$ cat src/rtl/fifo_rd_sched_if.sv
// rtl/fifo_rd_sched_if.sv - consumer, FIFO-read and output signals of the read scheduler
interface fifo_rd_sched_if #(
  parameter int NUM_REQ    = 4,
  parameter int DATA_WIDTH = 8
);
  logic [NUM_REQ-1:0]    req;
  logic [NUM_REQ-1:0]    rdy;
  logic                  fifo_empty;
  logic [DATA_WIDTH-1:0] fifo_rdata;
  logic                  fifo_rinc;
  logic [NUM_REQ-1:0]    gnt;
  logic [DATA_WIDTH-1:0] dout;
  logic [NUM_REQ-1:0]    dout_vld;
  logic                  busy;

  modport master (
    input  req, rdy, fifo_empty, fifo_rdata,
    output fifo_rinc, gnt, dout, dout_vld, busy
  );

  modport slave (
    output req, rdy, fifo_empty, fifo_rdata,
    input  fifo_rinc, gnt, dout, dout_vld, busy
  );
endinterface

$ cat src/rtl/fifo_rd_sched.sv
// rtl/fifo_rd_sched.sv - round-robin burst scheduler sharing one FIFO read port
module fifo_rd_sched #(
  parameter int NUM_REQ    = 4,
  parameter int DATA_WIDTH = 8,
  parameter int MAX_BURST  = 4
) (
  input  logic                rclk,
  input  logic                rst,
  fifo_rd_sched_if.master     bus
);
  localparam int OW = (NUM_REQ > 1) ? $clog2(NUM_REQ) : 1;
  localparam int CW = $clog2(MAX_BURST + 1);

  localparam logic [0:0] IDLE  = 1'b0;
  localparam logic [0:0] SERVE = 1'b1;

  logic [0:0]            state;
  logic [OW-1:0]         owner;
  logic [OW-1:0]         last;
  logic [CW-1:0]         cnt;
  logic [NUM_REQ-1:0]    gnt_q;
  logic [DATA_WIDTH-1:0] dout_q;
  logic [NUM_REQ-1:0]    vld_q;

  logic [OW-1:0]         win;
  logic [OW-1:0]         idx;
  logic                  found;
  logic                  pop;
  logic                  last_pop;

  // Search starts just after the previous winner, so the last owner ranks lowest.
  always_comb begin
    win   = last;
    idx   = last;
    found = 1'b0;
    for (int i = 1; i <= NUM_REQ; i++) begin
      idx = OW'((int'(last) + i) % NUM_REQ);
      if (!found && bus.req[idx]) begin
        win   = idx;
        found = 1'b1;
      end
    end
  end

  // Reset gates the strobe so no word is consumed in the reset cycle.
  assign pop = (state == SERVE) && !rst && !bus.fifo_empty &&
               bus.req[owner] && bus.rdy[owner];
  assign last_pop = pop && (cnt == CW'(MAX_BURST - 1));

  always_ff @(posedge rclk) begin
    if (rst) begin
      state  <= IDLE;
      owner  <= '0;
      last   <= OW'(NUM_REQ - 1);
      cnt    <= '0;
      gnt_q  <= '0;
      dout_q <= '0;
      vld_q  <= '0;
    end else begin
      case (state)
        IDLE: begin
          vld_q <= '0;
          if (!bus.fifo_empty && found) begin
            gnt_q <= NUM_REQ'(1) << win;
            owner <= win;
            last  <= win;
            cnt   <= '0;
            state <= SERVE;
          end
        end
        default: begin
          if (pop) begin
            dout_q <= bus.fifo_rdata;
            vld_q  <= gnt_q;
            cnt    <= cnt + CW'(1);
          end else begin
            vld_q  <= '0;
          end
          if (last_pop || !bus.req[owner]) begin
            gnt_q <= '0;
            state <= IDLE;
          end
        end
      endcase
    end
  end

  assign bus.fifo_rinc = pop;
  assign bus.gnt       = gnt_q;
  assign bus.dout      = dout_q;
  assign bus.dout_vld  = vld_q;
  assign bus.busy      = (state == SERVE);
endmodule

$ cat src/flat_wrapper.sv
// flat-port wrapper written by rule: the top's interface ports become plain ports
module fifo_rd_sched_flat 
#(
  parameter int NUM_REQ    = 4,
  parameter int DATA_WIDTH = 8,
  parameter int MAX_BURST  = 4
)
  (rclk, rst, bus_req, bus_rdy, bus_fifo_empty, bus_fifo_rdata, bus_fifo_rinc, bus_gnt, bus_dout, bus_dout_vld, bus_busy);
  fifo_rd_sched_if #(.NUM_REQ(NUM_REQ), .DATA_WIDTH(DATA_WIDTH)) bus_i ();
  input  logic rclk;
  input  logic rst;
  input wire logic [$bits(bus_i.req)-1:0] bus_req;
  input wire logic [$bits(bus_i.rdy)-1:0] bus_rdy;
  input wire logic [$bits(bus_i.fifo_empty)-1:0] bus_fifo_empty;
  input wire logic [$bits(bus_i.fifo_rdata)-1:0] bus_fifo_rdata;
  output wire logic [$bits(bus_i.fifo_rinc)-1:0] bus_fifo_rinc;
  output wire logic [$bits(bus_i.gnt)-1:0] bus_gnt;
  output wire logic [$bits(bus_i.dout)-1:0] bus_dout;
  output wire logic [$bits(bus_i.dout_vld)-1:0] bus_dout_vld;
  output wire logic [$bits(bus_i.busy)-1:0] bus_busy;
  assign bus_i.req = bus_req;
  assign bus_i.rdy = bus_rdy;
  assign bus_i.fifo_empty = bus_fifo_empty;
  assign bus_i.fifo_rdata = bus_fifo_rdata;
  assign bus_fifo_rinc = bus_i.fifo_rinc;
  assign bus_gnt = bus_i.gnt;
  assign bus_dout = bus_i.dout;
  assign bus_dout_vld = bus_i.dout_vld;
  assign bus_busy = bus_i.busy;
  fifo_rd_sched #(.NUM_REQ(NUM_REQ), .DATA_WIDTH(DATA_WIDTH), .MAX_BURST(MAX_BURST)) u_core (.rclk(rclk), .rst(rst), .bus(bus_i));
endmodule
$ cat config.mk
export PLATFORM = ihp-sg13g2
export DESIGN_NAME = fifo_rd_sched_flat
export DESIGN_NICKNAME = d
export VERILOG_FILES = /design/src/rtl/fifo_rd_sched_if.sv /design/src/rtl/fifo_rd_sched.sv /design/src/flat_wrapper.sv
export SDC_FILE = /design/constraint.sdc
export NUM_CORES = 1
export LEC_CHECK = 0
export BUFFER_PORTS_ARGS = -buffer_cell sg13g2_buf_2
export CORE_ASPECT_RATIO = 0.75
export CORE_MARGIN = 18
export CORE_UTILIZATION = 39
export DETAILED_ROUTE_END_ITERATION = 16
export SLEW_MARGIN = 15
export SYNTH_ARGS = -nofsm -noshare
export SYNTH_HDL_FRONTEND = slang
export SYNTH_SLANG_ARGS = --single-unit
$ cat constraint.sdc
create_clock -name rclk -period 1 [get_ports rclk]
set_input_delay 0.2 -clock rclk [delete_from_list [all_inputs] [get_ports rclk]]
set_output_delay 0.2 -clock rclk [all_outputs]
set_load 0.01 [all_outputs]
# After elaboration in Yosys (flattened, before gate mapping)
# Cells that the tools add are included.
[word_totals]
regBits = 24
word_cells = 74
[op_classes]
add_sub_neg = 5
magnitude_cmp = 5
eq_ne = 3
n_shift = 1
n_mux = 29
n_bitwise = 2
reduce_logical = 22
[ops]
columns = ["op", "n"]
rows = [
  ["2-bit by 3-bit less-than comparator with 1-bit output, second input constant", 5],
  ["1-bit 2-to-1 mux", 13],
  ["1-bit binary-select mux with 2-bit select", 6],
  ["4-bit 2-to-1 mux", 3],
  ["1-bit logical AND", 9],
  ["3-bit 2-to-1 mux", 3],
  ["2-bit 2-to-1 mux", 4],
  ["2-bit AND reduction", 4],
  ["1-bit zero test", 6],
  ["2-bit by 1-bit adder with 2-bit output, second input constant", 2],
  ["2-bit adder, second input constant", 2],
  ["2-bit != test, second input constant", 2],
  ["1-bit by 2-bit left shift with 4-bit output, first input constant", 1],
  ["3-bit by 1-bit adder with 3-bit output, second input constant", 1],
  ["3-bit by 2-bit equality test with 1-bit output, second input constant", 1],
  ["3-bit OR reduction", 1],
  ["1-bit NOT", 2],
  ["2-bit nonzero test", 1],
  ["1-bit logical OR", 1],
]

# Logic depth before layout (Yosys ltp)
# Gate-level depths: netlist of the first run.
[depth]
word_depth = 16
ltp_mapped = 7
mapped_depth_nobuf = 5

# Worst setup path after synthesis of the first run
# Ideal clock, no wire load.
[synth_path]
path_type = "register to register"
start = "register u_core.owner[1]"
end = "register u_core.dout_q[2], in the netlist u_core.bus.dout[2]"
setup_time_ns = 0.126
t_arrival_ns = 0.917
setup_slack_ns = -0.043
stages_incl_launch_ff = 7
path_buffers = 1
synth_period_minus_slack_ns = 1.043
path_cell_list = "dfrbpq_1 > mux2_2 > a22oi_1 > a21oi_2 > buf_8 > nand2b_1 > a21oi_2"
[synth_between]
elab_chain_cells = 5
elab_cells_between_ends = 7
[synth_lines]
columns = ["item", "line_no", "source"]
rows = [
  ["from (decl)", "fifo_rd_sched.sv:18", "logic [OW-1:0] owner;"],
  ["from (signal assigned)", "fifo_rd_sched.sv:65", "owner <= win;"],
  ["1-bit binary-select mux with 2-bit select", "fifo_rd_sched.sv:47", "bus.req[owner] && bus.rdy[owner];"],
  ["1-bit 2-to-1 mux (implied by the code)", "fifo_rd_sched.sv:47", ""],
  ["1-bit logical AND", "fifo_rd_sched.sv:46", "assign pop = (state == SERVE) && !rst && !bus.fifo_empty &&"],
  ["1-bit logical AND (*)", "fifo_rd_sched.sv:47", ""],
  ["2-bit AND reduction (no source line) (*)", "n/a", ""],
  ["to (signal assigned)", "fifo_rd_sched.sv:73", "dout_q <= bus.fifo_rdata;"],
  ["to (decl)", "fifo_rd_sched.sv:22", "logic [DATA_WIDTH-1:0] dout_q;"],
]
# Every way passes the cells marked *; elsewhere a longest branch is shown, timed or not. The select of a mux whose other input is x is not followed.
# A chain may end at the register's enable or synchronous reset.

# Worst setup path in the final report of the first run
[layout_path]
start = "register u_core.owner[1]"
end = "register u_core.dout_q[0], in the netlist u_core.bus.dout[0]"
# Same word-level chain as after synthesis.

==> results of run 1 <==
-- registers in the layout (all words and copies together), names as in the netlist --
register             cells
u_core.bus.dout          8
u_core.bus.gnt           4
u_core.last              2
u_core.bus.busy          1
u_core.cnt               3
u_core.bus.dout_vld      4
u_core.owner             2
-- area by class of cell --
| class | count | share of cell area (%) |
|---|---|---|
| Timing Repair Buffer | 78 | 21.7 |
| Inverter | 2 | 0.326 |
| Multi-Input combinational cell | 113 | 34.8 |
| Sequential cell | 24 | 35.4 |
| Tie cell | 24 | 5.22 |
| Clock buffer | 7 | 2.61 |
-- worst max-delay path: cells and delay by family (launching register included) --
family / cells / cell delay (ns)
muxes: 1 / 0.19
AOI/OAI and AO/OA: 3 / 0.27
and+or+nand+nor: 1 / 0.11
DFF: 1 / 0.23
buffers and inverters: 3 / 0.26
-- power by group --
group          internal [uW]  switching, uW
Combinational            115            118
Sequential              1330           23.7
Clock                    207            205
Total                   1650            347
-- synthesized netlist by cell type --
| cell type | count | share of area (%) |
|---|---|---|
| dfrbpq_1 | 24 | 49 |
| nand2_1 | 20 | 6.0 |
| nand2b_1 | 17 | 6.4 |
| a21oi_1 | 13 | 4.9 |
| o21ai_1 | 11 | 4.1 |
| nor2_1 | 7 | 2.1 |
| nor3_1 | 7 | 2.6 |
| a21oi_2 | 6 | 3.6 |
| and2_1 | 5 | 1.9 |
| buf_8 | 4 | 3.9 |
| mux2_1 | 4 | 3.0 |
| nand3b_1 | 4 | 2.1 |
| nand2_2 | 3 | 1.4 |
| nor2b_1 | 3 | 1.1 |
| a21o_1 | 2 | 1.1 |
| inv_1 | 2 | 0.45 |
| nand3_1 | 2 | 0.75 |
| a221oi_1 | 1 | 0.60 |
| a22oi_1 | 1 | 0.45 |
| dlygate4sd1_1 | 1 | 0.60 |
| mux2_2 | 1 | 0.83 |
| nand2b_2 | 1 | 0.60 |
| nor2_2 | 1 | 0.45 |
| nor2b_2 | 1 | 0.53 |
| nor4_1 | 1 | 0.45 |
| nor4_2 | 1 | 0.90 |
| or2_1 | 1 | 0.38 |
| tiehi | 1 | 0.30 |
-- per-stage QoR --
| step | area [sq um] | power (uW) | setup slack (ns) | setup TNS [ns] |
|---|---|---|---|---|
| detailed placement | 3060 | 1580 | -0.148 | -1.59 |
| global route | 3330 | 2080 | -0.253 | -4.33 |
| finish | 3330 | 2000 | -0.189 | -2.67 |
| floorplan | 2590 | 1490 | -0.00508 | -0.0284 |
| global placement | 3060 | 1580 | -0.0792 | -0.954 |
| CTS | 3220 | 2000 | -0.194 | -2.58 |
-- path summary, 6_finish.rpt --
kind	cells after the start	slack, ns	endpoint	from
min	3	0.18	u_core.bus.dout[1]$_SDFFE_PP0P_	bus_fifo_rdata[1]
max reg2reg	8	-0.19	u_core.bus.dout[0]$_SDFFE_PP0P_	u_core.owner[1]$_SDFFE_PP0P_
max	8	-0.19	u_core.bus.dout[0]$_SDFFE_PP0P_	u_core.owner[1]$_SDFFE_PP0P_
min reg2reg	1	0.29	u_core.bus.dout_vld[1]$_SDFF_PP0_	u_core.bus.gnt[1]$_SDFFE_PP0P_
-- timing repair --
item | CTS | global route
pin swaps | 8 | 7
hold buffers | 0 | 0
setup buffers | 8 | 4
gates resized for setup | 6 | 15
setup endpoints to repair | 21 | 23
-- cell families after synthesis --
kind of cell	count (synthesis)
DFF	24
muxes	5
buffers and inverters	7
other	1
and+or+nand+nor	74
AOI/OAI and AO/OA	34
-- metal layers --
metal   global-route usage [%]  wire length [microns]  vias up
Metal4                       0                     99        0
Metal2                    13.3                   2580      554
Metal5                       0                      0        -
Metal3                    9.08                   2280       24
Metal1                       -                      -      692
==> impl_metrics.tcl, run 1 <==
set metrics [dict create \
    status "finished with violations" \
    violations "setup timing" \
    crit_type "flip-flop to flip-flop" \
    syn_area_sq_mm 0.00242 \
    synth_warnings 1 \
    clk_path_buf_depth 2 \
    critPathMaxFanout 8 \
    synth_area_per_cell_sq_um 16.7 \
    startpoint_type "flip-flop" \
    first_pass_iters 4 \
    drv_fanout 0 \
    setup_viol 21 \
    cts_tree "built" \
    rsz0062_at_grt "yes" \
    synthXorXnorAreaFrac_pct 0 \
    post-route-drc-count 0 \
    fin_crit_ns 1.19 \
    first_global_vias 1335 \
    numPortBuffers 36 \
    drt_iter0_drc 82 \
    synthDistinctLibCells 28 \
    syn2layout_area_growth_pct 37.9 \
    cts.sinks 24 \
    finish.utilization_pct 57.5 \
    drv_cap 0 \
    worstHoldPathType "input port to flip-flop" \
    row_count 17 \
    pwr_density_cell_mw_per_mm2 600 \
    place_hpwl_mm 3.99 \
    layout_common_cells "buf_1 (37), buf_2 (37), tiehi (24)" \
    max_freq_ghz 0.841 \
    end_kind "flip-flop" \
    fillers 337 \
    coreArea_sq_mm 0.00580 \
    initial_utilization_pct 41.7 \
    nets 267 \
    skew_ns 0.00359 \
    ir_drop_mv 3.08 \
    hold_viol_final 0 \
    grt_max_degree 9 \
    grtUsageTotal_pct 5.46 \
    grt_pass1_wl_mm 8.08 \
    htree_levels 2 \
    path_clk_slew_ns 0.05 \
    ys_seq_area_share_pct 48.6 \
    drive_above_1_share_pct 29.8 \
    seq_area_sq_mm 0.00118 \
    hold_slack_ns 0.180 \
    final_cells 248 \
    vias 1270 \
    clock_latency_ns 0.19 \
    totalWireLength_mm 4.96 \
    slowest_delay_ns 0.23 \
    critPathArrivalTime_ns 1.25 \
    wl_per_cell_microns 20.0 \
    critPathRequiredTime_ns 1.06 \
    die_h_microns 104 \
    slew_viol_final 0 \
    worstMarginPinSlew_ns 0.250 \
    numCtsBuffers 5 \
    drtAntennaViolNets 0 \
    cpMaxStageDelayCell "dfrbpq_2" \
    synth_comb_area_leader "simple AND/OR/NAND/NOR gates" \
    dpl.cell_count 231 \
    crit_chain "mux2_1 -> a22oi_1 -> a21oi_2 -> buf_1 -> buf_8 -> buf_8 -> nand2b_1 -> a21oi_2" \
    grt_overflow 0 \
    die_x_microns 127 \
    tap_cells 0 \
    setup_ws_ns -0.189 \
    antennaDiodeCount 0 \
    synth_compound_area_share_pct 14.7 \
    synth_seq_cells 24 \
    synthMuxAreaShare_pct 3.83 \
    finalWeightedCongestion 0.486 \
    boundaryPins 37 \
    synth_cells 145 \
    fp.dieArea_sq_mm 0.0132 \
    leakage_uw 0.171 \
    antenna_found_initial 0 \
    slew_headroom_pct 90.0 \
    yosys.area_share.simple_pct 27.6 \
    vias_per_cell 5.12 \
    multi_input_area_sq_mm 0.00116 \
    finalCritPeriodShare_pct 119 \
    root_buffer "buf_4" \
]
Power figures use the tool's default switching activity.
==> run 2, diff against run 1 <==
Settings changed: CELL_PAD_IN_SITES_DETAIL_PLACEMENT from default to 1, CELL_PAD_IN_SITES_GLOBAL_PLACEMENT from default to 2, CORE_UTILIZATION 39 to 31, CTS_CLUSTER_SIZE from default to 5, PLACE_DENSITY_LB_ADDON from default to 0.1.
==> run 2 against run 1 <==
The run still ends with setup timing unresolved; die area increased by 17%; core utilization decreased by 12 points; worst setup slack got worse by 0.012 ns; clock-buffer cell count increased by 1; combinational power increased by 3%; global-route usage decreased by 0.12 points; critical endpoint is now bus_fifo_rinc; largest power group unchanged; highest routed layer unchanged.
==> impl_metrics.tcl, run 2 (synthesized netlist as in run 1, its figures left out) <==
set metrics [dict create \
    fp.dieArea_sq_mm 0.0155 \
    grt_overflow 0 \
    crit_path_frequent_cell "buf_8" \
    startpoint_type "flip-flop" \
    crit_chain "mux2_1 -> nand3b_1 -> a21oi_2 -> buf_8 -> buf_8" \
    vias 1269 \
    grt_pass1_wl_mm 9.05 \
    drt_iter0_drc 67 \
    rsz0062_at_grt "yes" \
    post-route-drc-count 0 \
    totalWireLength_mm 5.74 \
    path_clk_slew_ns 0.05 \
    leakage_uw 0.240 \
    numCtsBuffers 5 \
    crit_type "flip-flop to output port" \
    cts_tree "built" \
    critPathArrivalTime_ns 1.00 \
    place_area_sq_mm 0.00307 \
    setup_ws_ns -0.200 \
    end_kind "output port" \
    slew_viol_final 0 \
    hold_slack_ns 0.164 \
    fillers 532 \
    skew_ns 0.00834 \
    max_freq_ghz 0.833 \
    finish.utilization_pct 45.2 \
    critPathMaxFanout 5 \
    grt_max_degree 9 \
    worstMarginPinSlew_ns 0.227 \
    die_h_microns 112 \
    cpMaxStageDelayCell "dfrbpq_2" \
    power_uw 2040 \
    worstHoldPathType "input port to flip-flop" \
    clock_latency_ns 0.20 \
    coreArea_sq_mm 0.00727 \
    final_common_cell "buf_2" \
    slowest_delay_ns 0.22 \
    worst-path-buf-inv 2 \
    root_buffer "buf_4" \
    critPathRequiredTime_ns 0.80 \
    hold_viol_final 0 \
    fin_area_sq_mm 0.00329 \
    die_x_microns 138 \
    drtAntennaViolNets 0 \
    clk_path_buf_depth 2 \
    antenna_found_initial 0 \
    drv_cap 0 \
    setup_viol 21 \
    largest_register_ffs 8 \
    place_hpwl_mm 4.55 \
    antennaDiodeCount 0 \
    grtUsageTotal_pct 5.35 \
    numPortBuffers 36 \
    critical-path-top-delay-family "flip-flops" \
    tap_cells 0 \
    cts.sinks 24 \
    syn2layout_area_growth_pct 36.1 \
    row_count 19 \
    ir_drop_mv 5.04 \
    vias_per_cell 5.14 \
    slew_headroom_pct 91.0 \
    htree_levels 2 \
    wl_per_cell_microns 23.2 \
    first_global_vias 1457 \
    initial_utilization_pct 33.3 \
    first_pass_iters 4 \
    drive_above_1_share_pct 29.1 \
    status "finished with violations" \
    drv_fanout 0 \
    finalCritPeriodShare_pct 120 \
    multi_input_area_sq_mm 0.00115 \
    nets 265 \
    seq_area_sq_mm 0.00118 \
    layout_common_cells "buf_2 (39), buf_1 (36), tiehi (24)" \
    fin_crit_ns 1.20 \
    violations "setup timing" \
    pwr_density_cell_mw_per_mm2 620 \
    boundaryPins 37 \
    finalWeightedCongestion 0.484 \
]
[run 2: changes by cell type in the layout (fill, tap and decap cells not counted)]
cell	previous run	this run
buf_1	37	36
nand2_2	6	4
buf_8	5	3
nand2_1	17	19
buf_2	37	39
[run 2: final timing paths]
kind | depth (start not counted) | end | slack (ns) | startpoint
max | 5 | bus_fifo_rinc | -0.20 | u_core.owner[1]$_SDFFE_PP0P_
min reg2reg | 1 | u_core.bus.dout_vld[2]$_SDFF_PP0_ | 0.30 | u_core.bus.gnt[2]$_SDFFE_PP0P_
min | 3 | u_core.bus.dout[0]$_SDFFE_PP0P_ | 0.16 | bus_fifo_rdata[0]
max reg2reg | 6 | u_core.cnt[1]$_SDFFE_PP0P_ | -0.20 | u_core.owner[1]$_SDFFE_PP0P_
[run 2: timing repair]
action                                  in CTS  in global routing
endpoints found under the setup margin      24                 24
gates cloned                                 0                  0
setup buffers                                6                  2
gates resized for setup                      8                  4
hold buffers                                 0                  0
pin swaps                                    7                  2
[run 2: report_power, final]
| part | total [uW] | internal [uW] | switching (uW) |
|---|---|---|---|
| Sequential | 1350 | 1330 | 21.8 |
| Clock | 450 | 219 | 231 |
| Combinational | 239 | 113 | 126 |
| Total | 2040 | 1660 | 379 |
[run 2: cell type report]
cell class / count / share of cell area, %
Multi-Input combinational cell: 113 / 35.1
Clock buffer: 8 / 2.87
Inverter: 2 / 0.331
Timing Repair Buffer: 76 / 20.6
Tie cell: 24 / 5.29
Sequential cell: 24 / 35.8
[run 2: stage by stage]
stage          instances  setup TNS [ns]  setup WS, ns
6_report             247           -3.06        -0.200
5_1_grt              247           -4.86        -0.282
4_1_cts              245           -3.14        -0.222
3_5_place_dp         231           -2.09        -0.146
3_3_place_gp         231           -1.00       -0.0920
2_1_floorplan        168         -0.0284      -0.00508
[run 2: tightest hold or removal path, stage by stage]
cell	delay, ns
buf_2	0.06
nand2_2	0.03
a21oi_1	0.04
[run 2: routing by layer]
metal	vias to the layer above	track usage, %	routed length, microns
Metal3	16	8.70	2590
Metal4	0	0.310	117
Metal5	-	0	0
Metal2	559	13.0	3030
Metal1	694	-	-
==> run 3, diff against run 2 <==
Settings changed: CORE_UTILIZATION 31 to 37, GPL_TIMING_DRIVEN from default to 0.
Clock period 1 ns to 1.4 ns, I/O delays scaled along.
==> run 3 against run 2 <==
The run now ends clean; cell area down 3.5%; non-clock buffer count down 22; hold slack better by 0.053 ns; total power down 31%; routed wire length down 7.4%; flip-flop and latch count unchanged; core utilization up 5.1 points; global-route usage up 0.24 points; sequential power down 29%; die area down 12%; register-to-register slack better by 0.29 ns; worst setup slack better by 0.22 ns; critical endpoint unchanged.
==> impl_metrics.tcl, run 3 (synthesized netlist as in run 1, its figures left out) <==
set metrics [dict create \
    critPathRequiredTime_ns 1.12 \
    grtUsageTotal_pct 5.59 \
    worst-path-buf-inv 3 \
    antennaDiodeCount 0 \
    initial_utilization_pct 38.4 \
    hold_end "u_core.bus.dout[6]$_SDFFE_PP0P_" \
    grtUsagemetal3_pct 9.40 \
    tap_cells 0 \
    top_usage_layer "Metal2" \
    setup_tns_ns 0 \
    slew_headroom_pct 89.5 \
    end_kind "output port" \
    max_freq_ghz 0.723 \
    antenna_found_initial 0 \
    nets 243 \
    drt_iter0_drc 62 \
    post-route-drc-count 0 \
    timing.rr.end "u_core.bus.dout[7]$_SDFFE_PP0P_" \
    hold_viol_final 0 \
    fillers 448 \
    reg2reg_depth 8 \
    die_h_microns 106 \
    crit_path_frequent_cell "buf_16" \
    multi_input_area_sq_mm 0.00112 \
    grt_pass1_wl_mm 8.48 \
    seq_area_sq_mm 0.00118 \
    dpl.cell_count 208 \
    fin_area_sq_mm 0.00318 \
    ir_drop_mv 3.17 \
    rsz0062_at_grt "yes" \
    finalWeightedCongestion 0.478 \
    skew_ns 0.00358 \
    worstMarginPinSlew_ns 0.264 \
    vias_per_cell 5.34 \
    first_global_vias 1383 \
    min_from "rst" \
    row_count 18 \
    holdPathStages 2 \
    totalWireLength_mm 5.32 \
    wl_per_cell_microns 23.9 \
    place_area_sq_mm 0.00294 \
    startpoint_type "flip-flop" \
    place_hpwl_mm 4.26 \
    die_x_microns 129 \
    cts.sinks 24 \
    root_buffer "buf_4" \
    pwr_density_cell_mw_per_mm2 442 \
    worstHoldPathType "input port to flip-flop" \
    boundaryPins 37 \
    slowest_delay_ns 0.22 \
    cts_tree "built" \
    syn2layout_area_growth_pct 31.3 \
    critical-path-top-delay-family "buffers and inverters" \
    final_cells 222 \
    worstReg2RegStart "u_core.owner[1]$_SDFFE_PP0P_" \
    clock_latency_ns 0.19 \
    critPathMaxFanout 8 \
    crit_chain "mux2_1 -> nand3_1 -> a21oi_2 -> buf_8 -> buf_16 -> buf_16" \
    largest_register_ffs 8 \
    grt_overflow 0 \
    finalCritPeriodShare_pct 98.8 \
    final_common_cell "buf_2" \
    drv_cap 0 \
    htree_levels 2 \
    numPortBuffers 35 \
    grt_use_metal4_pct 0 \
    hold_buffers 0 \
    numCtsBuffers 5 \
    fin_crit_ns 1.38 \
    first_pass_iters 4 \
    status "completed" \
    drv_fanout 0 \
    coreArea_sq_mm 0.00630 \
    clk_path_buf_depth 2 \
    drtAntennaViolNets 0 \
    use_metal2_pct 13.4 \
    vias 1185 \
    setup_viol 0 \
    critPathArrivalTime_ns 1.10 \
    path_clk_slew_ns 0.04 \
    ff2ff_setup_slack_ns 0.09 \
    drive_above_1_share_pct 28.8 \
    fp.dieArea_sq_mm 0.0137 \
    slew_viol_final 0 \
    crit_type "flip-flop to output port" \
    leakage_uw 0.193 \
    grt_max_degree 9 \
    layout_common_cells "buf_2 (36), tiehi (24), dfrbpq_1 (22)" \
    cpMaxStageDelayCell "dfrbpq_2" \
]
run 3: routing by layer:
metal	share of wire, %	vias to the layer above	routed length [microns]
Metal5	0	-	0
Metal4	1.3	0	67
Metal3	45	10	2390
Metal2	54	529	2860
Metal1	-	646	-
run 3: worst max path at each step:
stage,cells past startpoint,end,from
2_1_floorplan,5,bus_fifo_rinc,rst
3_3_place_gp,6,bus_fifo_rinc,bus_req[3]
3_5_place_dp,8,bus_fifo_rinc,u_core.bus.busy$_SDFF_PP0_
4_1_cts,6,bus_fifo_rinc,u_core.owner[1]$_SDFFE_PP0P_
5_1_grt,6,bus_fifo_rinc,u_core.owner[1]$_SDFFE_PP0P_
6_report,6,bus_fifo_rinc,u_core.owner[1]$_SDFFE_PP0P_
run 3: per-stage QoR:
step                      setup slack, ns  hold WS (ns)  util, %  power (uW)
after global routing              -0.0549         0.204     50.4        1460
after detailed placement           -0.317         0.278     46.6        1130
after CTS                         0.00877         0.211     49.3        1410
after floorplan                     0.303         0.282        -        1070
final                              0.0166         0.217     50.4        1400
after global placement             0.0524         0.272     46.1        1120
run 3: cell type report:
type / count / area share (%)
timing repair buffer: 49 / 16.2
buffer: 5 / 3.43
sequential: 24 / 37.1
tie: 24 / 5.49
multi-input combinational: 113 / 35.1
clock buffer: 5 / 2.29
inverter: 2 / 0.343
run 3: where the power goes:
group / switching, uW / internal, uW
clock network: 141 / 132
registers: 13.5 / 951
logic: 85.9 / 79.5
run 3: timing repair:
| action | CTS | global route |
|---|---|---|
| pin swaps | 2 | 2 |
| setup buffers | 6 | 3 |
| gates resized for setup | 10 | 3 |
| setup endpoints to repair | 12 | 8 |
